This run uses the ASAP7 PDK with modified .lib files. The gates' delay, capacitance and power values were changed, so the results differ from those of the original ASAP7. The other PDK files (.lef, .gds, wire RC) are unchanged.

$ cat config.mk
export PLATFORM = asap7
export DESIGN_NAME = pc_sequencer
export DESIGN_NICKNAME = d
export VERILOG_FILES = /design/src/rtl/pc_seq_pkg.sv /design/src/rtl/pc_sequencer_ret_stack.sv /design/src/rtl/pc_sequencer.sv
export SDC_FILE = /design/constraint.sdc
export NUM_CORES = 1
export LEC_CHECK = 0
export BC_NLDM_LIB_FILES = /design/modified/asap7sc7p5t_AO_RVT_FF_nldm_211120.lib /design/modified/asap7sc7p5t_INVBUF_RVT_FF_nldm_220122.lib /design/modified/asap7sc7p5t_OA_RVT_FF_nldm_211120.lib /design/modified/asap7sc7p5t_SIMPLE_RVT_FF_nldm_211120.lib /design/modified/asap7sc7p5t_SEQ_RVT_FF_nldm_220123.lib
export CORE_MARGIN = 1.5
export CORE_UTILIZATION = 50
export CORNER = BC
export CTS_CLUSTER_DIAMETER = 25
export DETAILED_ROUTE_END_ITERATION = 10
export DONT_BUFFER_PORTS = 1
export GPL_TIMING_DRIVEN = 0
export PLACE_DENSITY = 0.8
export SYNTH_ARGS = -nofsm -noshare
export SYNTH_HDL_FRONTEND = slang
export SYNTH_SLANG_ARGS = --single-unit
$ cat constraint.sdc
# times in ps, capacitances in fF
create_clock -name clk -period 770 [get_ports clk]
set_clock_uncertainty 15 [all_clocks]
set_input_delay 38.5 -clock clk [delete_from_list [all_inputs] [get_ports clk]]
set_output_delay 38.5 -clock clk [all_outputs]
set_load 1 [all_outputs]
$ cat src/rtl/pc_seq_pkg.sv
// Shared encodings for the program-flow unit: flow_op codes and return-stack frame layout.
// A frame is {is_int, z, c, pc}, PC_W+3 bits wide, with the pc in the low bits.
package pc_seq_pkg;

  localparam logic [2:0] FLOW_INC  = 3'd0;
  localparam logic [2:0] FLOW_REL  = 3'd1;
  localparam logic [2:0] FLOW_JMP  = 3'd2;
  localparam logic [2:0] FLOW_CALL = 3'd3;
  localparam logic [2:0] FLOW_RET  = 3'd4;
  localparam logic [2:0] FLOW_RETI = 3'd5;
  localparam logic [2:0] FLOW_HALT = 3'd6;

  // Frame field offsets above the pc field.
  localparam int ENT_XTRA  = 3;
  localparam int ENT_C_OFS = 0;
  localparam int ENT_Z_OFS = 1;
  localparam int ENT_I_OFS = 2;

  function automatic int ent_w(input int pc_w);
    return pc_w + ENT_XTRA;
  endfunction

endpackage

$ cat src/rtl/pc_sequencer_ret_stack.sv
// Parametrised LIFO holding return frames; storage is not reset, only the occupancy count.
// Push is ignored when full and pop when empty; callers decide the error policy.
module ret_stack #(
  parameter int DEPTH = 16,
  parameter int W     = 13
) (
  input  logic                     clk,
  input  logic                     reset,
  input  logic                     push,
  input  logic                     pop,
  input  logic [W-1:0]             push_dat,
  output logic [W-1:0]             top_dat,
  output logic                     full,
  output logic                     empty,
  output logic [$clog2(DEPTH):0]   sp
);

  localparam int AW = $clog2(DEPTH);

  logic [W-1:0]  mem_q [DEPTH];
  logic [AW:0]   sp_q, sp_d;
  logic [AW:0]   sp_m1;

  assign full    = (sp_q == (AW+1)'(DEPTH));
  assign empty   = (sp_q == '0);
  assign sp      = sp_q;
  assign sp_m1   = sp_q - 1'b1;
  assign top_dat = mem_q[sp_m1[AW-1:0]];

  always_comb begin
    sp_d = sp_q;
    if (push && !full) begin
      sp_d = sp_q + 1'b1;
    end else if (pop && !empty) begin
      sp_d = sp_q - 1'b1;
    end
  end

  always_ff @(posedge clk) begin
    if (reset) begin
      sp_q <= '0;
    end else begin
      sp_q <= sp_d;
    end
  end

  always_ff @(posedge clk) begin
    if (push && !full) begin
      mem_q[sp_q[AW-1:0]] <= push_dat;
    end
  end

endmodule

$ cat src/rtl/pc_sequencer.sv
// Program-flow unit: PC update, return stack, edge-latched masked interrupts with flag save/restore.
// Interrupt entry is taken only when no other stack op is in flight, so one push/pop per cycle.
module pc_sequencer
  import pc_seq_pkg::*;
#(
  parameter int PC_W       = 10,
  parameter int DEPTH      = 16,
  parameter int N_INT      = 8,
  parameter int VEC_BASE   = 1,
  parameter int VEC_STRIDE = 4,
  localparam int INT_W     = (N_INT > 1) ? $clog2(N_INT) : 1,
  localparam int SP_W      = $clog2(DEPTH) + 1
) (
  input  logic              clk,
  input  logic              reset,
  input  logic              hold,
  input  logic [2:0]        flow_op,
  input  logic [PC_W-1:0]   target,
  input  logic [PC_W-1:0]   offset,
  input  logic [N_INT-1:0]  int_req,
  input  logic [N_INT-1:0]  int_mask,
  input  logic              gie_set,
  input  logic              gie_clr,
  input  logic              z_in,
  input  logic              c_in,
  output logic [PC_W-1:0]   pc,
  output logic              int_ack,
  output logic [INT_W-1:0]  int_id,
  output logic              flags_restore,
  output logic              z_out,
  output logic              c_out,
  output logic [SP_W-1:0]   sp,
  output logic              gie,
  output logic              stack_oflow,
  output logic              stack_uflow
);

  localparam int EW = ent_w(PC_W);

  logic [PC_W-1:0]  pc_q, pc_d;
  logic             gie_q, gie_d;
  logic [N_INT-1:0] pending_q, pending_d;
  logic [N_INT-1:0] req_prev_q, req_prev_d;
  logic             int_ack_q, int_ack_d;
  logic [INT_W-1:0] int_id_q, int_id_d;
  logic             flags_restore_q, flags_restore_d;
  logic             z_out_q, z_out_d;
  logic             c_out_q, c_out_d;
  logic             oflow_q, oflow_d;
  logic             uflow_q, uflow_d;

  logic             push, pop, full, empty;
  logic [EW-1:0]    push_dat, top_dat;
  logic [N_INT-1:0] active, pend_clr;
  logic [INT_W-1:0] win_idx;
  logic [PC_W-1:0]  seq_pc, vec_pc;
  logic             is_stack_op, take_int;
  logic             unused_frame_is_int;

  ret_stack #(.DEPTH(DEPTH), .W(EW)) u_stack (
    .clk      (clk),
    .reset    (reset),
    .push     (push),
    .pop      (pop),
    .push_dat (push_dat),
    .top_dat  (top_dat),
    .full     (full),
    .empty    (empty),
    .sp       (sp)
  );

  // A RET of an interrupt frame is legal, so the frame's is_int bit has no consumer.
  assign unused_frame_is_int = top_dat[PC_W+ENT_I_OFS];

  assign active      = pending_q & int_mask;
  assign is_stack_op = (flow_op == FLOW_CALL) || (flow_op == FLOW_RET) || (flow_op == FLOW_RETI);
  assign take_int    = gie_q && (|active) && !full && !is_stack_op;
  assign vec_pc      = PC_W'(VEC_BASE + VEC_STRIDE * int'(win_idx));

  always_comb begin
    win_idx = '0;
    for (int i = N_INT - 1; i >= 0; i--) begin
      if (active[i]) win_idx = INT_W'(i);
    end
  end

  // Address the current flow_op would produce; also the return address on interrupt entry.
  always_comb begin
    case (flow_op)
      FLOW_REL:  seq_pc = pc_q + offset;
      FLOW_JMP,
      FLOW_CALL: seq_pc = target;
      FLOW_RET,
      FLOW_RETI: seq_pc = empty ? pc_q + PC_W'(1) : top_dat[PC_W-1:0];
      FLOW_HALT: seq_pc = pc_q;
      default:   seq_pc = pc_q + PC_W'(1);
    endcase
  end

  always_comb begin
    pc_d            = pc_q;
    gie_d           = gie_q;
    req_prev_d      = int_req;
    pend_clr        = '0;
    int_ack_d       = 1'b0;
    int_id_d        = int_id_q;
    flags_restore_d = 1'b0;
    z_out_d         = z_out_q;
    c_out_d         = c_out_q;
    oflow_d         = oflow_q;
    uflow_d         = uflow_q;
    push            = 1'b0;
    pop             = 1'b0;
    push_dat        = {1'b0, z_in, c_in, pc_q + PC_W'(1)};

    if (!hold) begin
      if (gie_clr)      gie_d = 1'b0;
      else if (gie_set) gie_d = 1'b1;

      if (take_int) begin
        push             = 1'b1;
        push_dat         = {1'b1, z_in, c_in, seq_pc};
        pc_d             = vec_pc;
        pend_clr[win_idx] = 1'b1;
        gie_d            = 1'b0;
        int_ack_d        = 1'b1;
        int_id_d         = win_idx;
      end else begin
        pc_d = seq_pc;
        case (flow_op)
          FLOW_CALL: begin
            if (full) oflow_d = 1'b1;
            else      push    = 1'b1;
          end
          FLOW_RET, FLOW_RETI: begin
            if (empty) begin
              uflow_d = 1'b1;
            end else begin
              pop = 1'b1;
              if (flow_op == FLOW_RETI) begin
                flags_restore_d = 1'b1;
                z_out_d         = top_dat[PC_W+ENT_Z_OFS];
                c_out_d         = top_dat[PC_W+ENT_C_OFS];
              end
            end
            if (flow_op == FLOW_RETI) gie_d = 1'b1;
          end
          default: ;
        endcase
      end
    end

    // A fresh edge on the line being serviced re-arms it.
    pending_d = (pending_q & ~pend_clr) | (int_req & ~req_prev_q);
  end

  always_ff @(posedge clk) begin
    if (reset) begin
      pc_q            <= '0;
      gie_q           <= 1'b0;
      pending_q       <= '0;
      req_prev_q      <= '0;
      int_ack_q       <= 1'b0;
      int_id_q        <= '0;
      flags_restore_q <= 1'b0;
      z_out_q         <= 1'b0;
      c_out_q         <= 1'b0;
      oflow_q         <= 1'b0;
      uflow_q         <= 1'b0;
    end else begin
      pc_q            <= pc_d;
      gie_q           <= gie_d;
      pending_q       <= pending_d;
      req_prev_q      <= req_prev_d;
      int_ack_q       <= int_ack_d;
      int_id_q        <= int_id_d;
      flags_restore_q <= flags_restore_d;
      z_out_q         <= z_out_d;
      c_out_q         <= c_out_d;
      oflow_q         <= oflow_d;
      uflow_q         <= uflow_d;
    end
  end

  assign pc            = pc_q;
  assign gie           = gie_q;
  assign int_ack       = int_ack_q;
  assign int_id        = int_id_q;
  assign flags_restore = flags_restore_q;
  assign z_out         = z_out_q;
  assign c_out         = c_out_q;
  assign stack_oflow   = oflow_q;
  assign stack_uflow   = uflow_q;

endmodule

$ cat asap7_excerpts/config.mk
# From asap7/config.mk (excerpt)
# A value set with ?= is a default, which the design's own settings replace.
export DONT_USE_CELLS          = *x1p*_ASAP7* *xp*_ASAP7*
export DONT_USE_CELLS          += SDF* ICG*
export PLACE_DENSITY ?= 0.60
export MIN_ROUTING_LAYER       ?= M2
export MIN_CLK_ROUTING_LAYER   ?= M4
export MAX_ROUTING_LAYER       ?= M7
$ cat asap7_excerpts/tech.lef
# From asap7/lef/asap7_tech_1x_201209.lef (excerpt)
LAYER M1
  TYPE ROUTING ;
  DIRECTION VERTICAL ;
  PITCH 0.036 ;
  WIDTH 0.018 ;
END M1
LAYER M2
  TYPE ROUTING ;
  DIRECTION HORIZONTAL ;
  WIDTH 0.018 ;
  PITCH 0.045 0.036 ;
END M2
LAYER M3
  TYPE ROUTING ;
  DIRECTION VERTICAL ;
  PITCH 0.036 ;
  WIDTH 0.018 ;
END M3
LAYER M4
  TYPE ROUTING ;
  DIRECTION HORIZONTAL ;
  PITCH 0.048 ;
  WIDTH 0.024 ;
END M4
LAYER M5
  TYPE ROUTING ;
  DIRECTION VERTICAL ;
  PITCH 0.048 ;
  WIDTH 0.024 ;
END M5
LAYER M6
  TYPE ROUTING ;
  DIRECTION HORIZONTAL ;
  PITCH 0.064 ;
  WIDTH 0.032 ;
END M6
LAYER M7
  TYPE ROUTING ;
  DIRECTION VERTICAL ;
  PITCH 0.064 ;
  WIDTH 0.032 ;
  TYPE ROUTING ;
  DIRECTION VERTICAL ;
END M7
# From asap7/lef/asap7sc7p5t_28_R_1x_220121a.lef (excerpt)
SITE asap7sc7p5t
  CLASS CORE ;
  SIZE 0.054 BY 0.270 ;
END asap7sc7p5t
$ cat asap7_excerpts/setRC.tcl
# From asap7/setRC.tcl (excerpt)
# kohm/um and fF/um, for estimates until the routed wires are extracted.
set_layer_rc -layer M2 -resistance 4.62311E-02 -capacitance 1.84542E-01
set_layer_rc -layer M3 -resistance 3.63251E-02 -capacitance 1.53955E-01
set_layer_rc -layer M4 -resistance 2.03083E-02 -capacitance 1.89434E-01
set_layer_rc -layer M5 -resistance 1.93005E-02 -capacitance 1.71593E-01
set_layer_rc -layer M6 -resistance 1.18619E-02 -capacitance 1.76146E-01
set_layer_rc -layer M7 -resistance 1.25311E-02 -capacitance 1.47030E-01
set_wire_rc -signal -resistance 3.23151E-02 -capacitance 1.73323E-01
set_wire_rc -clock -resistance 5.13971E-02 -capacitance 1.44549E-01
$ cat asap7_excerpts/modified/cells.lib
/* modified .lib (not the original values) */
/* Excerpt of the modified library that the flow read. Cells: for some kinds of gate, the type with
   the most total area after synthesis of the first run. Some cells of the worst setup path after
   layout of the first run are included. Delay tables are given for some arcs of that path, cut to
   the rows and columns near its slews and loads. Of an arc's conditions, only those that set its
   delay on the path are kept. The other tables are samples, cut to their first index points. All
   files have the units and conditions of the first. Other cells, attributes and tables are omitted.
   */
/* /design/modified/asap7sc7p5t_AO_RVT_FF_nldm_211120.lib (modified) */
library (asap7sc7p5t_AO_RVT_FF_nldm_211120) {
  delay_model : table_lookup;
  capacitive_load_unit (1,ff);
  leakage_power_unit : "1pW";
  time_unit : "1ps";
  voltage_unit : "1V";
  input_threshold_pct_fall : 50;
  input_threshold_pct_rise : 50;
  nom_voltage : 0.77;
  output_threshold_pct_fall : 50;
  output_threshold_pct_rise : 50;
  slew_lower_threshold_pct_fall : 10;
  slew_lower_threshold_pct_rise : 10;
  slew_upper_threshold_pct_fall : 90;
  slew_upper_threshold_pct_rise : 90;
  lu_table_template (delay_template_7x7_x1) {
    variable_1 : input_net_transition;
    variable_2 : total_output_net_capacitance;
  }
  cell (AO21x1_ASAP7_75t_R) {
    area : 0.08748;
    leakage_power () {
      value : 145.167;
    }
    pin (Y) {
      direction : output;
      function : "(A1 * A2) + (B)";
    }
    pin (A1) {
      direction : input;
      capacitance : 0.564207;
    }
    pin (A2) {
      direction : input;
      capacitance : 0.577097;
    }
    pin (B) {
      direction : input;
      capacitance : 0.577361;
    }
  }
  cell (AO221x1_ASAP7_75t_R) {
    area : 0.1458;
    pin (Y) {
      direction : output;
      function : "(A1 * A2) + (B1 * B2) + (C)";
      timing () {
        related_pin : "C";
        timing_sense : positive_unate;
        timing_type : combinational;
        when : "(A1 * !A2 * B1 * !B2)";
        cell_fall (delay_template_7x7_x1) {
          index_1 ("5, 10");
          index_2 ("1.44, 2.88");
          values ( \
            "36.0226, 42.5485", \
            "37.7575, 44.2796" \
          );
        }
      }
    }
    pin (A1) {
      direction : input;
      capacitance : 0.477202;
    }
    pin (A2) {
      direction : input;
      capacitance : 0.446093;
    }
    pin (B1) {
      direction : input;
      capacitance : 0.519096;
    }
    pin (B2) {
      direction : input;
      capacitance : 0.489203;
    }
    pin (C) {
      direction : input;
      capacitance : 0.486315;
    }
  }
}
/* /design/modified/asap7sc7p5t_INVBUF_RVT_FF_nldm_220122.lib (modified) */
library (asap7sc7p5t_INVBUF_RVT_FF_nldm_211120) {
  lu_table_template (delay_template_7x7_x1) {
    variable_1 : input_net_transition;
    variable_2 : total_output_net_capacitance;
  }
  cell (BUFx2_ASAP7_75t_R) {
    area : 0.0729;
    leakage_power () {
      value : 107.853;
    }
    pin (Y) {
      direction : output;
      function : "A";
      timing () {
        related_pin : "A";
        timing_sense : positive_unate;
        timing_type : combinational;
        cell_fall (delay_template_7x7_x1) {
          index_1 ("5, 10, 20, 40");
          index_2 ("1.44, 2.88, 5.76, 11.52");
          values ( \
            "16.8778, 19.6629, 24.4705, 33.2174", \
            "18.9416, 21.7288, 26.4994, 35.2437", \
            "22.8798, 25.678, 30.4521, 39.1432", \
            "28.8705, 31.8318, 36.7686, 45.5738" \
          );
        }
      }
    }
    pin (A) {
      direction : input;
      capacitance : 0.525108;
    }
  }
  cell (INVx1_ASAP7_75t_R) {
    area : 0.04374;
    leakage_power () {
      value : 40.1179;
    }
    pin (Y) {
      direction : output;
      function : "!A";
    }
    pin (A) {
      direction : input;
      capacitance : 0.635856;
    }
  }
  cell (INVx2_ASAP7_75t_R) {
    area : 0.05832;
    pin (Y) {
      direction : output;
      function : "!A";
      timing () {
        related_pin : "A";
        timing_sense : negative_unate;
        timing_type : combinational;
        cell_fall (delay_template_7x7_x1) {
          index_1 ("80, 160, 320");
          index_2 ("5.76, 11.52, 23.04");
          values ( \
            "23.8254, 35.7097, 53.3624", \
            "30.3079, 45.9797, 69.7314", \
            "37.9409, 58.9985, 90.9877" \
          );
        }
      }
    }
    pin (A) {
      direction : input;
      capacitance : 1.22802;
    }
  }
}
/* /design/modified/asap7sc7p5t_OA_RVT_FF_nldm_211120.lib (modified) */
library (asap7sc7p5t_OA_RVT_FF_nldm_211120) {
  lu_table_template (delay_template_7x7_x1) {
    variable_1 : input_net_transition;
    variable_2 : total_output_net_capacitance;
  }
  power_lut_template (power_template_7x7_x1) {
    variable_1 : input_transition_time;
    variable_2 : total_output_net_capacitance;
  }
  cell (OA21x2_ASAP7_75t_R) {
    area : 0.10206;
    leakage_power () {
      value : 301.902;
    }
    pin (Y) {
      direction : output;
      function : "(A1 * B) + (A2 * B)";
      timing () {
        related_pin : "A1";
        timing_sense : positive_unate;
        timing_type : combinational;
        cell_fall (delay_template_7x7_x1) {
          index_1 ("20, 40");
          index_2 ("1.44, 2.88, 5.76");
          values ( \
            "35.4457, 39.7731, 46.9313", \
            "41.5291, 45.997, 53.3811" \
          );
        }
      }
      internal_power () {
        related_pin : "B";
        when : "(!A1 * A2)";
        rise_power (power_template_7x7_x1) {
          index_1 ("5, 10");
          index_2 ("1.44, 2.88");
          values ( \
            "0.172458, 0.180439", \
            "0.167772, 0.175223" \
          );
        }
      }
    }
    pin (A1) {
      direction : input;
      capacitance : 0.612173;
    }
    pin (A2) {
      direction : input;
      capacitance : 0.642005;
    }
    pin (B) {
      direction : input;
      capacitance : 0.629958;
    }
  }
}
/* /design/modified/asap7sc7p5t_SIMPLE_RVT_FF_nldm_211120.lib (modified) */
library (asap7sc7p5t_SIMPLE_RVT_FF_nldm_250407) {
  lu_table_template (delay_template_7x7) {
    variable_1 : input_net_transition;
    variable_2 : total_output_net_capacitance;
  }
  power_lut_template (power_template_7x7) {
    variable_1 : input_transition_time;
    variable_2 : total_output_net_capacitance;
  }
  cell (AND2x2_ASAP7_75t_R) {
    area : 0.08748;
    cell_leakage_power : 136.17;
    leakage_power () {
      value : 136.17;
    }
    pin (Y) {
      direction : output;
      function : "(A * B)";
      timing () {
        related_pin : "A";
        timing_sense : positive_unate;
        timing_type : combinational;
        cell_rise (delay_template_7x7) {
          index_1 ("5, 10, 20");
          index_2 ("1.44, 2.88, 5.76");
          values ( \
            "20.5237, 24.038, 30.1001", \
            "21.8936, 25.4045, 31.4587", \
            "24.3384, 27.868, 33.9401" \
          );
        }
      }
    }
    pin (A) {
      direction : input;
      capacitance : 0.520285;
    }
    pin (B) {
      direction : input;
      capacitance : 0.53085;
    }
  }
  cell (MAJx2_ASAP7_75t_R) {
    area : 0.13122;
    cell_leakage_power : 271.385;
    leakage_power () {
      value : 271.385;
    }
    pin (Y) {
      direction : output;
      function : "(A * B) + (A * C) + (B * C)";
      timing () {
        related_pin : "A";
        timing_sense : positive_unate;
        timing_type : combinational;
        cell_rise (delay_template_7x7) {
          index_1 ("5, 10, 20");
          index_2 ("1.44, 2.88, 5.76");
          values ( \
            "21.6021, 24.9442, 30.6616", \
            "23.4795, 26.8165, 32.52", \
            "27.1935, 30.5205, 36.2107" \
          );
        }
      }
    }
    pin (A) {
      direction : input;
      capacitance : 0.66669;
    }
    pin (B) {
      direction : input;
      capacitance : 1.26321;
    }
    pin (C) {
      direction : input;
      capacitance : 1.08783;
    }
  }
  cell (NAND2x1_ASAP7_75t_R) {
    area : 0.08748;
    cell_leakage_power : 176.715;
    leakage_power () {
      value : 176.715;
    }
    pin (Y) {
      direction : output;
      function : "(!A) + (!B)";
      timing () {
        related_pin : "A";
        timing_sense : negative_unate;
        timing_type : combinational;
        cell_rise (delay_template_7x7) {
          index_1 ("5, 10, 20");
          index_2 ("0.72, 1.44");
          values ( \
            "11.6324, 14.6358", \
            "14.091, 17.1123", \
            "18.4414, 22.0363" \
          );
        }
      }
      internal_power () {
        related_pin : "B";
        rise_power (power_template_7x7) {
          index_1 ("5, 10");
          index_2 ("0.72, 1.44, 2.88");
          values ( \
            "0.238273, 0.260509, 0.280855", \
            "0.217319, 0.236611, 0.259051" \
          );
        }
      }
    }
    pin (A) {
      direction : input;
      capacitance : 0.938713;
    }
    pin (B) {
      direction : input;
      capacitance : 0.940078;
    }
  }
  cell (NOR2x1_ASAP7_75t_R) {
    area : 0.08748;
    cell_leakage_power : 120.187;
    leakage_power () {
      value : 120.187;
    }
    pin (Y) {
      direction : output;
      function : "(!A * !B)";
      timing () {
        related_pin : "A";
        timing_sense : negative_unate;
        timing_type : combinational;
        cell_rise (delay_template_7x7) {
          index_1 ("5, 10");
          index_2 ("0.72, 1.44, 2.88");
          values ( \
            "12.6306, 16.1471, 23.025", \
            "14.8993, 18.5281, 25.4404" \
          );
        }
      }
    }
    pin (A) {
      direction : input;
      capacitance : 0.980496;
    }
    pin (B) {
      direction : input;
      capacitance : 0.993771;
    }
  }
  cell (OR3x1_ASAP7_75t_R) {
    area : 0.08748;
    cell_leakage_power : 168.183;
    leakage_power () {
      value : 168.183;
    }
    pin (Y) {
      direction : output;
      function : "(A) + (B) + (C)";
      timing () {
        related_pin : "B";
        timing_sense : positive_unate;
        timing_type : combinational;
        cell_fall (delay_template_7x7) {
          index_1 ("10, 20");
          index_2 ("1.44, 2.88, 5.76");
          values ( \
            "34.7056, 41.1703, 52.4128", \
            "38.0464, 44.5249, 55.7676" \
          );
        }
      }
    }
    pin (A) {
      direction : input;
      capacitance : 0.85634;
    }
    pin (B) {
      direction : input;
      capacitance : 0.803275;
    }
    pin (C) {
      direction : input;
      capacitance : 0.846611;
    }
  }
  cell (XNOR2x2_ASAP7_75t_R) {
    area : 0.16038;
    cell_leakage_power : 203.762;
    leakage_power () {
      value : 203.762;
    }
    pin (Y) {
      direction : output;
      function : "(A * B) + (!A * !B)";
      timing () {
        related_pin : "A";
        timing_sense : non_unate;
        timing_type : combinational;
        cell_rise (delay_template_7x7) {
          index_1 ("5, 10");
          index_2 ("1.44, 2.88, 5.76");
          values ( \
            "20.9427, 23.2327, 27.3442", \
            "22.1096, 24.4051, 28.5125" \
          );
        }
      }
    }
    pin (A) {
      direction : input;
      capacitance : 1.12553;
    }
    pin (B) {
      direction : input;
      capacitance : 1.05491;
    }
  }
}
/* /design/modified/asap7sc7p5t_SEQ_RVT_FF_nldm_220123.lib (modified) */
library (asap7sc7p5t_SEQ_RVT_FF_nldm_220123) {
  lu_table_template (delay_template_7x7) {
    variable_1 : input_net_transition;
    variable_2 : total_output_net_capacitance;
  }
  power_lut_template (passive_power_template_7x1) {
    variable_1 : input_transition_time;
  }
  cell (DFFHQNx1_ASAP7_75t_R) {
    area : 0.2916;
    leakage_power () {
      value : 195.907;
    }
    pin (QN) {
      direction : output;
      function : "IQN";
      timing () {
        related_pin : "CLK";
        timing_sense : non_unate;
        timing_type : rising_edge;
        cell_rise (delay_template_7x7) {
          index_1 ("10, 20, 40");
          index_2 ("5.76, 11.52");
          values ( \
            "94.1805, 122.45", \
            "98.7462, 126.99", \
            "105.311, 133.554" \
          );
        }
      }
    }
    pin (CLK) {
      direction : input;
      capacitance : 0.54289;
      internal_power () {
        when : "(!D * !QN)";
        fall_power (passive_power_template_7x1) {
          index_1 ("5, 10");
          values ( \
            "0.525555, 0.521313" \
          );
        }
      }
    }
    pin (D) {
      direction : input;
      capacitance : 0.646204;
    }
    ff (IQN,IQNN) {
      clocked_on : "CLK";
      next_state : "!D";
    }
  }
}
Results with the modified .lib:
After elaboration in Yosys (flattened, before gate mapping)

Memory sizes are Yosys's and may differ from the RTL's.
Index checks and enable logic that the tools add are counted.

$add $sub $neg: 5
Order comparisons: 2
Equality and inequality tests: 7
Mux-type cells: 36
Bitwise gates (word level): 10
Reduce and logical (&&, ||, !) cells: 22

Operators with widths:

| operator                                      | count |
|---|---|
| one-hot mux 10 bit (4 select lines)           | 1 |
| 2-to-1 mux 13 bit                             | 2 |
| bitwise AND 8 bit                             | 3 |
| 2-to-1 mux 3 bit                              | 8 |
| 2-to-1 mux 10 bit                             | 2 |
| 2-to-1 mux 1 bit                              | 18 |
| 2-to-1 mux 8 bit                              | 2 |
| inverter 8 bit                                | 2 |
| adder 10 x 1 -> 10 bit, second input constant | 1 |
| adder 10 bit                                  | 1 |
| 2-to-1 mux 5 bit                              | 2 |
| == test 3 bit, second input constant          | 3 |
| OR 8 bit                                      | 1 |
| AND reduction 4 bit                           | 2 |
| OR reduction 8 bit                            | 1 |
| adder 1 x 5 -> 6 bit, first input constant    | 1 |
| == test 3 x 2 -> 1 bit, second input constant | 2 |
| logical AND 1 bit                             | 6 |
| OR reduction 2 bit                            | 3 |
| adder 5 x 1 -> 5 bit, second input constant   | 1 |
| == test 5 bit, second input constant          | 1 |
| logical NOT 5 bit                             | 1 |
| AND reduction 5 bit                           | 1 |
| OR reduction 5 bit                            | 1 |
| other kinds (10)                              | 16 |

Flip-flop bits (word level): 41
RAM bits: 208
Input bits: 46
Output and inout bits: 25
Word-level logic and storage cells: 95
Memories kept: 1

Memory list:

| memory        | depth | width | read ports | clocked after Yosys merged registers in | wr ports | RTL line                     | source |
|---|---|---|---|---|---|---|---|
| u_stack.mem_q | 16    | 13    | 1          | 0                                       | 1        | pc_sequencer_ret_stack.sv:20 | `logic [W-1:0] mem_q [DEPTH];` |

Logic depth before layout (Yosys ltp)

Gate-level depths: netlist of the first run.

Word-level depth: 18
Mapped depth: 14
Depth with buffers taken out: 12

Modules after synthesis

Synthesis of the first run repeated with hierarchy kept, for this count alone.

Cell total of the unflattened synthesis: 1495
Area, all modules: 189.627 um2

By module, submodules not included:

| module       | instances | cells each | area each (um2) | seq. area each (um2) |
|---|---|---|---|---|
| ret_stack    | 1         | 1137       | 147.375         | 62.111 |
| pc_sequencer | 1         | 358        | 42.253          | 10.498 |

Worst setup path after synthesis of the first run

Ideal clock, no wire load.

Path kind: flip-flop to flip-flop
From: register u_stack.sp_q[0] (netlist: u_stack.sp[0])
To: memory u_stack.mem_q[11][7]
Setup time: 26.4 ps
Arrival: 455.8 ps
Data required time: 728.6 ps
Setup slack: 272.8 ps
Cell stages (with the launch flop): 11
Buffers on the path: 1
Clock period less this slack: 497.2 ps
Cell sequence: DFFHQNx1 -> NAND2x2 -> OR3x1 -> INVx1 -> OR3x2 -> AO21x2 -> OR3x2 -> OR2x6 -> BUFx3 -> NAND2x1 -> OA21x2

Cells in the longest elaborated chain, start to end: 9
Elaborated cells on any way between the ends: 18
Classes of those cells: add/sub (1); eq/ne (1); mux (10); reduce/logical (5); memory (1)

RTL lines:

| what                                                                         | RTL line                     | source |
|---|---|---|
| from (decl)                                                                  | pc_sequencer_ret_stack.sv:21 | `logic [AW:0] sp_q, sp_d;` |
| from (signal assigned)                                                       | pc_sequencer_ret_stack.sv:43 | `sp_q <= sp_d;` |
| parallel branches: the longest is 9 deep, another holds memory (16 x 13 bit) | --                           |  |
| to (decl)                                                                    | pc_sequencer_ret_stack.sv:20 |  |

Several ways; the timed one is not identified.

Worst setup path after layout of the first run

From: register u_stack.sp_q[0] (netlist: u_stack.sp[0])
To: memory u_stack.mem_q[14][5]

Same word-level chain as after synthesis.

Cells and area after synthesis of the first run, for the excerpt's cell types

Cells by type:

| cell type        | count | total area (um2) |
|---|---|---|
| DFFHQNx1         | 233   | 67.943 |
| NAND2x1          | 249   | 21.783 |
| OA21x2           | 162   | 16.534 |
| AO21x1           | 109   | 9.535 |
| INVx1            | 144   | 6.299 |
| OR3x1            | 60    | 5.249 |
| AND2x2           | 59    | 5.161 |
| BUFx2            | 67    | 4.884 |
| NOR2x1           | 48    | 4.199 |
| XNOR2x2          | 19    | 3.047 |
| AO221x1          | 11    | 1.604 |
| MAJx2            | 5     | 0.656 |
| INVx2            | 2     | 0.117 |
| other types (31) | 285   | 32.834 |
| total            | 1453  | 179.844 |

Slew, load and delay along the final worst setup path of the first run

Extracted parasitics: loads include the wires, and delays are computed at the effective capacitance, not at the whole load.

Path kind: flip-flop to flip-flop
Clock arrival at the launching flip-flop: 96.5 ps

Arc by arc:

| cell type | pins      | edges        | input wire delay (ps) | input transition (ps) | output load (fF) | cell delay (ps) |
|---|---|---|---|---|---|---|
| DFFHQNx1  | CLK -> QN | rise -> rise | 0.0                   | 16.6                  | 7.52             | 105.0 |
| INVx2     | A -> Y    | rise -> fall | 2.3                   | 95.2                  | 6.07             | 25.3 |
| BUFx2     | A -> Y    | fall -> fall | 1.0                   | 35.6                  | 8.08             | 37.9 |
| BUFx2     | A -> Y    | fall -> fall | 1.8                   | 32.4                  | 9.73             | 39.6 |
| OA211x2   | C -> Y    | fall -> fall | 0.9                   | 37.0                  | 0.97             | 64.8 |
| OR3x1     | B -> Y    | fall -> fall | 0.1                   | 17.6                  | 1.50             | 37.4 |
| AO21x1    | A1 -> Y   | fall -> fall | 0.3                   | 20.3                  | 1.92             | 33.8 |
| AO32x1    | A3 -> Y   | fall -> fall | 0.4                   | 20.9                  | 0.63             | 38.7 |
| BUFx2     | A -> Y    | fall -> fall | 0.0                   | 12.7                  | 0.60             | 18.4 |
| AO221x1   | C -> Y    | fall -> fall | 0.0                   | 6.3                   | 1.59             | 37.1 |
| AO21x2    | A2 -> Y   | fall -> fall | 0.1                   | 20.3                  | 7.41             | 44.8 |
| BUFx2     | A -> Y    | fall -> fall | 1.6                   | 37.3                  | 10.00            | 41.2 |
| OA21x2    | A1 -> Y   | fall -> fall | 2.8                   | 39.2                  | 0.73             | 39.1 |

Arrival: 670.8 ps
Data required time: 845.4 ps
Setup slack: 174.6 ps

Results with the modified .lib:
==> impl_metrics.csv, run 1 <==
group,metric,value,unit
flow_run,maxCapViolCount,0,
synth,ys_types,44,
place,port_buffers,0,
power_and_ir_drop,ir_drop,1.769,mV
worst_setup_path,crit_required,845,ps
worst_setup_path,cp-end-kind,"flop",
worst_setup_path,worst-endpoint-arrival,671,ps
clock_network,worstSkewPairLatency,96,ps
sta,min_period_over_period,77.32,%
power_and_ir_drop,p_per_area,4947,nW/um2
place,place_congestion,0.6282,
routing,wl_per_cell,2.554,um
worst_setup_path,path_common_cell,"BUFx2",
synth,yosys-top-cells-area,"DFFHQNx1 38%, NAND2x1 12%, OA21x2 9.2%, OA211x2 6.4%, AO21x1 5.3%",
synth,synth_fa_ha_area_share,0.4783,%
worst_setup_path,crit_path_max_fanout,10,
synth,synth-compound-area-share,25.67,%
synth,ys_seq_elements,233,
synth,syn_avg_cell_area,0.1238,um2
cells_and_area,final_cell_count_no_fill,1741,
routing,postRouteAntennaNets,0,
worst_setup_path,worstSetupPathType,"reg -> reg",
global_routing,track_usage,10.73,%
worst_setup_path,slowest_stage,"DFFHQNx1",
power_and_ir_drop,pwr-share-seq,40.4,%
synth,yosys.area_share.simple,25.16,%
cells_and_area,drive_above_1_share,40.30,%
routing,routed_wl,4446,um
worst_hold_path,min_from,"int_req[5]",
clock_network,cts_root_buffer,"BUFx4",
routing,wl_m3,2154,um
power_and_ir_drop,combinationalPowerShare,24.4,%
synth,synth_commonest_cells,"249 x NAND2x1, 233 x DFFHQNx1, 162 x OA21x2, 144 x INVx1, 109 x AO21x1",
sta,fmax,1680,MHz
worst_setup_path,cp.buffers_inverters,5,
sta,timing.hold.ws,3.489,ps
synth,synth_top_area_share,37.78,%
cells_and_area,fin_nets,1631,
sta,period_needed,595.4,ps
clock_network,clockBufferDepth,3,
worst_setup_path,crit_start,"u_stack.sp[0]",
routing,via_count,13820,
synth,netlist_area,179.8,um2
clock_network,numCtsBuffers,29,
cells_and_area,areaGrowthSynthToFinish,10.22,%
sta,tightest_slew,102.7,ps
global_routing,grt_overflow,0,
routing,vias_per_cell,7.939,
worst_setup_path,cpPeakStageDelay,105,ps
clock_network,cts_tree,"built",
place,dp_hpwl,3205,um
synth,synth_nets,1500,
synth,async_reset_ff_share,0,%
sta,finalHoldViolCount,0,
clock_network,cts.sinks,233,
synth,seq_area_frac_synth,37.78,%
die,start_util,51.08,%
routing,drtPass1Iterations,4,
sta,finalMaxSlewViolations,0,
routing,wl_m4,654,um
die,rows,69,
synth,synth_comb_area_leader,"compound AO/OA/AOI/OAI gates",
sta,setup_viol,0,
global_routing,grt_pass1_wl,6698,um
die,io_pins,71,
worst_setup_path,startpoint_type,"flop",
cells_and_area,n_antenna_cell,0,
synth,ys_warn_count,1,
global_routing,grt_pass1_vias,12220,
sta,max_slew_margin,67.91,%
routing,drt-m2-wl,1562,um
worst_setup_path,crit_chain,"INVx2 > BUFx2 > BUFx2 > OA211x2 > OR3x1 > AO21x1 > AO32x1 > BUFx2 > AO221x1 > AO21x2 > BUFx2 > OA21x2",
die,coreArea,352.1,um2
global_routing,grt_max_degree,15,
synth,synth-xor-area-share,2.424,%
clock_network,h-tree-depth,1,
place,placed_area,183.9,um2
routing,drc_errors,0,
die,die_height,21.97,um
worst_setup_path,r2r-start,"u_stack.sp[0]",
cells_and_area,final_area,198.2,um2
die,dieArea,482.5,um2
synth,synth.largest_area_cell,"DFFHQNx1",
clock_network,path_clk_slew,17,ps
worst_hold_path,hp-class,"in -> reg",
routing,routed.top_layer,"M5",
power_and_ir_drop,power_leakage,261.9,nW
routing,drt_iter0_drc,247,
place,placedCellCount,1591,
cells_and_area,fin_util,56.30,%
sta,rsz0062_at_grt,"no",
power_and_ir_drop,clkPwrFrac,35.1,%
worst_setup_path,path_delay_family,"compound AO/OA/AOI/OAI gates",
power_and_ir_drop,p_int,0.6649,mW
synth,ys.flop_type,"DFFHQNx1",
power_and_ir_drop,switching_share,32.16,%
die,die_x,21.97,um
synth,netlist_instances,1453,
sta,tns,0,ps
synth,yosysMostFrequentCell,"NAND2x1",
outcome,status,"completed",
power_and_ir_drop,p_switching,0.3154,mW
==> final cells by class <==
cell class | instances | area (um2)
Buffer | 105 | 8.792
Clock buffer | 49 | 6.998
Clock inverter | 1 | 0.07290
Fill cell | 1719 | 153.9
Inverter | 147 | 6.488
Multi-Input combinational cell | 968 | 96.62
Sequential cell | 233 | 67.94
Tap cell | 138 | 4.024
Timing Repair Buffer | 100 | 7.290
==> state kept, by name (all words and copies together), names as in the netlist, 3 cells and up <==
name,cells
u_stack.mem_q,192
pc,10
pending_q,8
req_prev_q,8
u_stack.sp,5
int_id,3
==> metrics by stage <==
| step | power, mW | setup WS [ps] |
|---|---|---|
| detailed placement | 0.6325 | 201.0 |
| global placement | 0.6304 | 198.9 |
| global route | 1.007 | 171.6 |
| finish | 0.9806 | 174.6 |
| floorplan | 0.6016 | 272.8 |
| CTS | 0.9766 | 191.1 |
==> per-layer routing <==
layer | GRT usage [%] | vias to the layer above
M7 | 0 | -
M3 | 22.37 | 1065
M6 | 0 | 0
M1 | - | 5164
M2 | 24.53 | 7517
M5 | 1.428 | 0
M4 | 3.562 | 75
==> worst paths after layout <==
| check | endpoint | slack (ps) | cells after the start |
|---|---|---|---|
| worst max register to register | u_stack.mem_q[14][5] | 175 | 12 |
| worst max-delay path | u_stack.mem_q[14][5] | 175 | 12 |
| worst min register to register | pending_q[0] | 50 | 1 |
| worst min-delay path | req_prev_q[5] | 3 | 6 |
==> tightest hold or removal path: stages <==
cell and delay [ps]:
BUFx2 13, BUFx2 15, BUFx2 17, AND2x2 20, BUFx2 16, BUFx2 16
==> what timing repair did <==
action                    4_1_cts  5_1_grt
hold buffers                   99        1
setup buffers                   0        0
gates resized for setup         0        0
hold endpoints to repair       75        1
==> layout by cell type (no fill, tap or decap), types with 3 or more instances in the layout <==
| cell | n |
|---|---|
| AND2x2 | 59 |
| AND3x1 | 35 |
| AND4x1 | 9 |
| AND5x1 | 8 |
| AO21x1 | 109 |
| AO21x2 | 3 |
| AO221x1 | 11 |
| AO222x2 | 5 |
| AO22x1 | 11 |
| AO32x1 | 12 |
| AOI21x1 | 5 |
| AOI22x1 | 6 |
| BUFx2 | 167 |
| BUFx3 | 28 |
| BUFx4 | 16 |
| BUFx4f | 7 |
| BUFx6f | 10 |
| BUFx8 | 26 |
| DFFHQNx1 | 233 |
| INVx1 | 144 |
| MAJx2 | 5 |
| NAND2x1 | 249 |
| NOR2x1 | 48 |
| NOR2x2 | 3 |
| OA211x2 | 99 |
| OA21x2 | 162 |
| OAI21x1 | 4 |
| OR2x2 | 12 |
| OR3x1 | 60 |
| OR3x2 | 5 |
| OR4x1 | 5 |
| OR4x2 | 3 |
| XNOR2x2 | 19 |
| XOR2x2 | 6 |
==> cells by family (layout without fill, tap and decap cells) <==
logic type / count (synthesis) / count (layout)
compound gates: 432 / 432
xor+xnor: 27 / 27
fa+ha+maj: 6 / 6
buf+inv: 252 / 402
flops: 233 / 233
simple gates: 503 / 503
==> power by group through the flow <==
stage / sequential (mW) / clock (mW) / combinational, mW
final: 0.397 / 0.344 / 0.240
after global placement: 0.408 / 0 / 0.222
after global routing: 0.398 / 0.361 / 0.248
after floorplan: 0.406 / 0 / 0.196
after CTS: 0.397 / 0.344 / 0.236
after detailed placement: 0.408 / 0 / 0.224
Note: power is estimated with default switching activity, not from simulation.
==> inputs of run 2 (changes only) <==
--- a/config.mk
+++ b/config.mk
@@ -5,6 +5,7 @@
 export SDC_FILE = /design/constraint.sdc
 export NUM_CORES = 1
 export LEC_CHECK = 0
+export ABC_AREA = 1
 export BC_NLDM_LIB_FILES = /design/modified/asap7sc7p5t_AO_RVT_FF_nldm_211120.lib /design/modified/asap7sc7p5t_INVBUF_RVT_FF_nldm_220122.lib /design/modified/asap7sc7p5t_OA_RVT_FF_nldm_211120.lib /design/modified/asap7sc7p5t_SIMPLE_RVT_FF_nldm_211120.lib /design/modified/asap7sc7p5t_SEQ_RVT_FF_nldm_220123.lib
 export CORE_MARGIN = 1.5
 export CORE_UTILIZATION = 50
@@ -13,7 +14,7 @@
 export DETAILED_ROUTE_END_ITERATION = 10
 export DONT_BUFFER_PORTS = 1
 export GPL_TIMING_DRIVEN = 0
-export PLACE_DENSITY = 0.8
+export PLACE_DENSITY = 0.82
 export SYNTH_ARGS = -nofsm -noshare
 export SYNTH_HDL_FRONTEND = slang
 export SYNTH_SLANG_ARGS = --single-unit
==> constraint.sdc (replaced) <==
# times in ps, capacitances in fF
create_clock -name clk -period 530 [get_ports clk]
set_clock_uncertainty 15 [all_clocks]
set_input_delay 26.5 -clock clk [delete_from_list [all_inputs] [get_ports clk]]
set_output_delay 26.5 -clock clk [all_outputs]
set_load 1 [all_outputs]
Results with the modified .lib:
==> run 2 against run 1 <==
Against the previous run:
- hold slack better by 2.2 ps
- die area increased by 2.2%
- wire length up 0.31%
- critical path type unchanged
- core utilization is 1.3 points higher
- final area grew 5.3%
- sequential share of layout area decreased by 1.7 points
- critical path depth unchanged
- largest power group unchanged
- via count shrank 1.6%
- sequential cell count unchanged
- non-clock buffer count rose by 56
==> impl_metrics.csv, run 2 <==
group,metric,value,unit
synth,netlist_instances,1452,
power_and_ir_drop,pwr-share-seq,38.7,%
worst_setup_path,r2r-start,"u_stack.sp[1]",
sta,fmax,1932,MHz
worst_hold_path,min_from,"int_req[7]",
synth,netlist_area,184.4,um2
routing,drtPass1Iterations,5,
worst_setup_path,rrSetupSlack,12,ps
sta,tns,0,ps
worst_setup_path,crit_path_max_fanout,10,
power_and_ir_drop,p_per_area,8260,nW/um2
synth,yosysMostFrequentCell,"AOI21x1",
synth,synth_commonest_cells,"234 x AOI21x1, 233 x DFFHQNx1, 198 x INVx1, 159 x NAND2x1, 117 x AND2x2",
clock_network,cts_tree,"built",
worst_setup_path,path_common_cell,"AOI21x1",
cells_and_area,fin_util,57.59,%
global_routing,grt_pass1_vias,12280,
power_and_ir_drop,clkPwrFrac,29.7,%
cells_and_area,fin_nets,1697,
worst_hold_path,hp-class,"in -> reg",
synth,synth_nets,1499,
clock_network,path_clk_slew,16,ps
routing,via_count,13600,
die,coreArea,362.3,um2
clock_network,cts.sinks,233,
global_routing,track_usage,10.78,%
power_and_ir_drop,ir_drop,2.517,mV
routing,drc_errors,0,
clock_network,worstSkewPairLatency,97,ps
synth,yosys-top-cells-area,"DFFHQNx1 37%, AOI21x1 15%, NAND2x1 7.5%, AND2x2 5.5%, NOR2x1 5.1%",
worst_setup_path,crit_required,587,ps
synth,async_reset_ff_share,0,%
sta,tightest_slew,107.1,ps
sta,timing.hold.ws,5.687,ps
die,dieArea,493.1,um2
worst_setup_path,cpPeakStageDelay,62,ps
place,port_buffers,0,
worst_setup_path,worstSetupPathType,"reg -> reg",
power_and_ir_drop,switching_share,37.76,%
worst_setup_path,worst-endpoint-arrival,574,ps
synth,synth_top_area_share,36.84,%
worst_setup_path,cp-end-kind,"flop",
flow_run,maxCapViolCount,0,
cells_and_area,drive_above_1_share,31.52,%
place,placedCellCount,1592,
synth,ys_warn_count,1,
cells_and_area,final_cell_count_no_fill,1809,
power_and_ir_drop,p_switching,0.6507,mW
routing,drt-m2-wl,1517,um
sta,setup_viol,0,
routing,routed_wl,4460,um
power_and_ir_drop,p_int,1.072,mW
outcome,status,"completed",
worst_setup_path,slowest_stage,"DFFHQNx1",
worst_setup_path,startpoint_type,"flop",
die,start_util,50.90,%
routing,vias_per_cell,7.515,
global_routing,grt_pass1_wl,6665,um
synth,ys.flop_type,"DFFHQNx1",
synth,ys_seq_elements,233,
cells_and_area,largest_register_ffs,192,
die,die_x,22.21,um
routing,wl_per_cell,2.465,um
clock_network,clockBufferDepth,3,
clock_network,h-tree-depth,1,
cells_and_area,layout_commonest_cell,"AOI21x1",
sta,period_needed,517.5,ps
die,die_height,22.21,um
synth,ys_types,37,
sta,finalMaxSlewViolations,0,
die,rows,70,
global_routing,grt_overflow,0,
synth,seq_area_frac_synth,36.84,%
place,dp_hpwl,3214,um
routing,wl_m3,2167,um
cells_and_area,n_antenna_cell,0,
cells_and_area,mostFrequentLayoutCells,"234 x AOI21x1, 232 x DFFHQNx1, 198 x BUFx2, 198 x INVx1, 158 x NAND2x1",
place,place_congestion,0.6361,
die,io_pins,71,
power_and_ir_drop,combinationalPowerShare,31.6,%
sta,finalHoldViolCount,0,
sta,max_slew_margin,66.52,%
worst_setup_path,crit_start,"u_stack.sp[1]",
routing,drt_iter0_drc,250,
synth,syn_avg_cell_area,0.1270,um2
power_and_ir_drop,power_leakage,244.2,nW
clock_network,cts_root_buffer,"BUFx4",
clock_network,numCtsBuffers,29,
sta,min_period_over_period,97.65,%
global_routing,grt_max_degree,15,
routing,wl_m4,624,um
cells_and_area,areaGrowthSynthToFinish,13.13,%
worst_setup_path,crit_chain,"BUFx3 > NAND2x2 > XOR2x2 > INVx1 > BUFx2 > OAI21x1 > AOI21x1 > OAI21x1 > NAND3x1 > AOI21x1 > BUFx3 > AOI21x1",
synth,synth.largest_area_cell,"DFFHQNx1",
routing,postRouteAntennaNets,0,
## run 2: cell count changes after synthesis, moves of 59 or more
cell and delta:
AO21x1 -74, NAND2x1 -90, OAI21x1 +61, OA21x2 -144, NOR2x1 +59, OA211x2 -98
AOI21x1 +229
## run 2: worst paths after layout
| path | endpoint | cells past startpoint |
|---|---|---|
| max | u_stack.mem_q[10][0] | 12 |
| min | req_prev_q[7] | 7 |
| max reg2reg | u_stack.mem_q[10][0] | 12 |
| min reg2reg | u_stack.mem_q[8][11] | 1 |
## run 2: kinds of logic (layout without fill, tap and decap cells)
logic type      Yosys count  after routing  synth area share, %
buf+inv                 294            511                9.005
fa+ha+maj                 5              5               0.3953
simple gates            439            439                21.79
flops                   233            233                36.84
xor+xnor                 25             25                2.174
compound gates          456            456                29.80
## run 2: layout make-up
type                    instances  area [um2]
fillers                      1686       153.7
multi-input cells             925       100.0
flip-flops and latches        233       67.96
repair buffers                167       12.64
inverters                     200       8.777
plain buffers                  94       7.829
clock buffers                  47       7.057
well taps                     140       4.082
clock inverters                 3      0.2479
## run 2: metal layers
layer / vias to the layer above / track usage (%) / part of all wire [%]
M7: - / 0 / 0
M6: 0 / 0.2031 / 0.31
M5: 6 / 2.534 / 3.0
M4: 131 / 3.348 / 14
M3: 955 / 21.97 / 49
M2: 7411 / 24.46 / 34
M1: 5092 / - / -
## run 2: timing repair
action,CTS,global route
setup buffers,1,27
setup endpoints to repair,52,59
gates resized for setup,1,3
endpoints found under the hold margin,77,0
hold buffers,139,0
pin swaps,2,9
## run 2: metrics by stage
step	power, mW	instance area [um2]	setup slack, ps
floorplan	1.110	184.4	62.69
global placement	1.178	188.5	-11.07
detailed placement	1.185	188.5	-12.60
CTS	1.707	206.1	5.025
global route	1.772	208.6	-0.8291
finish	1.723	208.6	12.45
## run 2: worst max-delay path, delay by kind of cell, from the launching register on
kind | cells | cell delay [ps]
AND/OR/NAND/NOR | 2 | 60
XOR/XNOR | 1 | 45
AO/OA/AOI/OAI | 5 | 144
flip-flops | 1 | 62
buffers and inverters | 4 | 152
## run 2: power groups by stage
stage | sequential [mW] | clock (mW) | combinational [mW]
finish | 0.666 | 0.513 | 0.544
global route | 0.671 | 0.534 | 0.567
CTS | 0.666 | 0.512 | 0.529
detailed placement | 0.684 | 0 | 0.501
global placement | 0.683 | 0 | 0.496
floorplan | 0.676 | 0 | 0.434
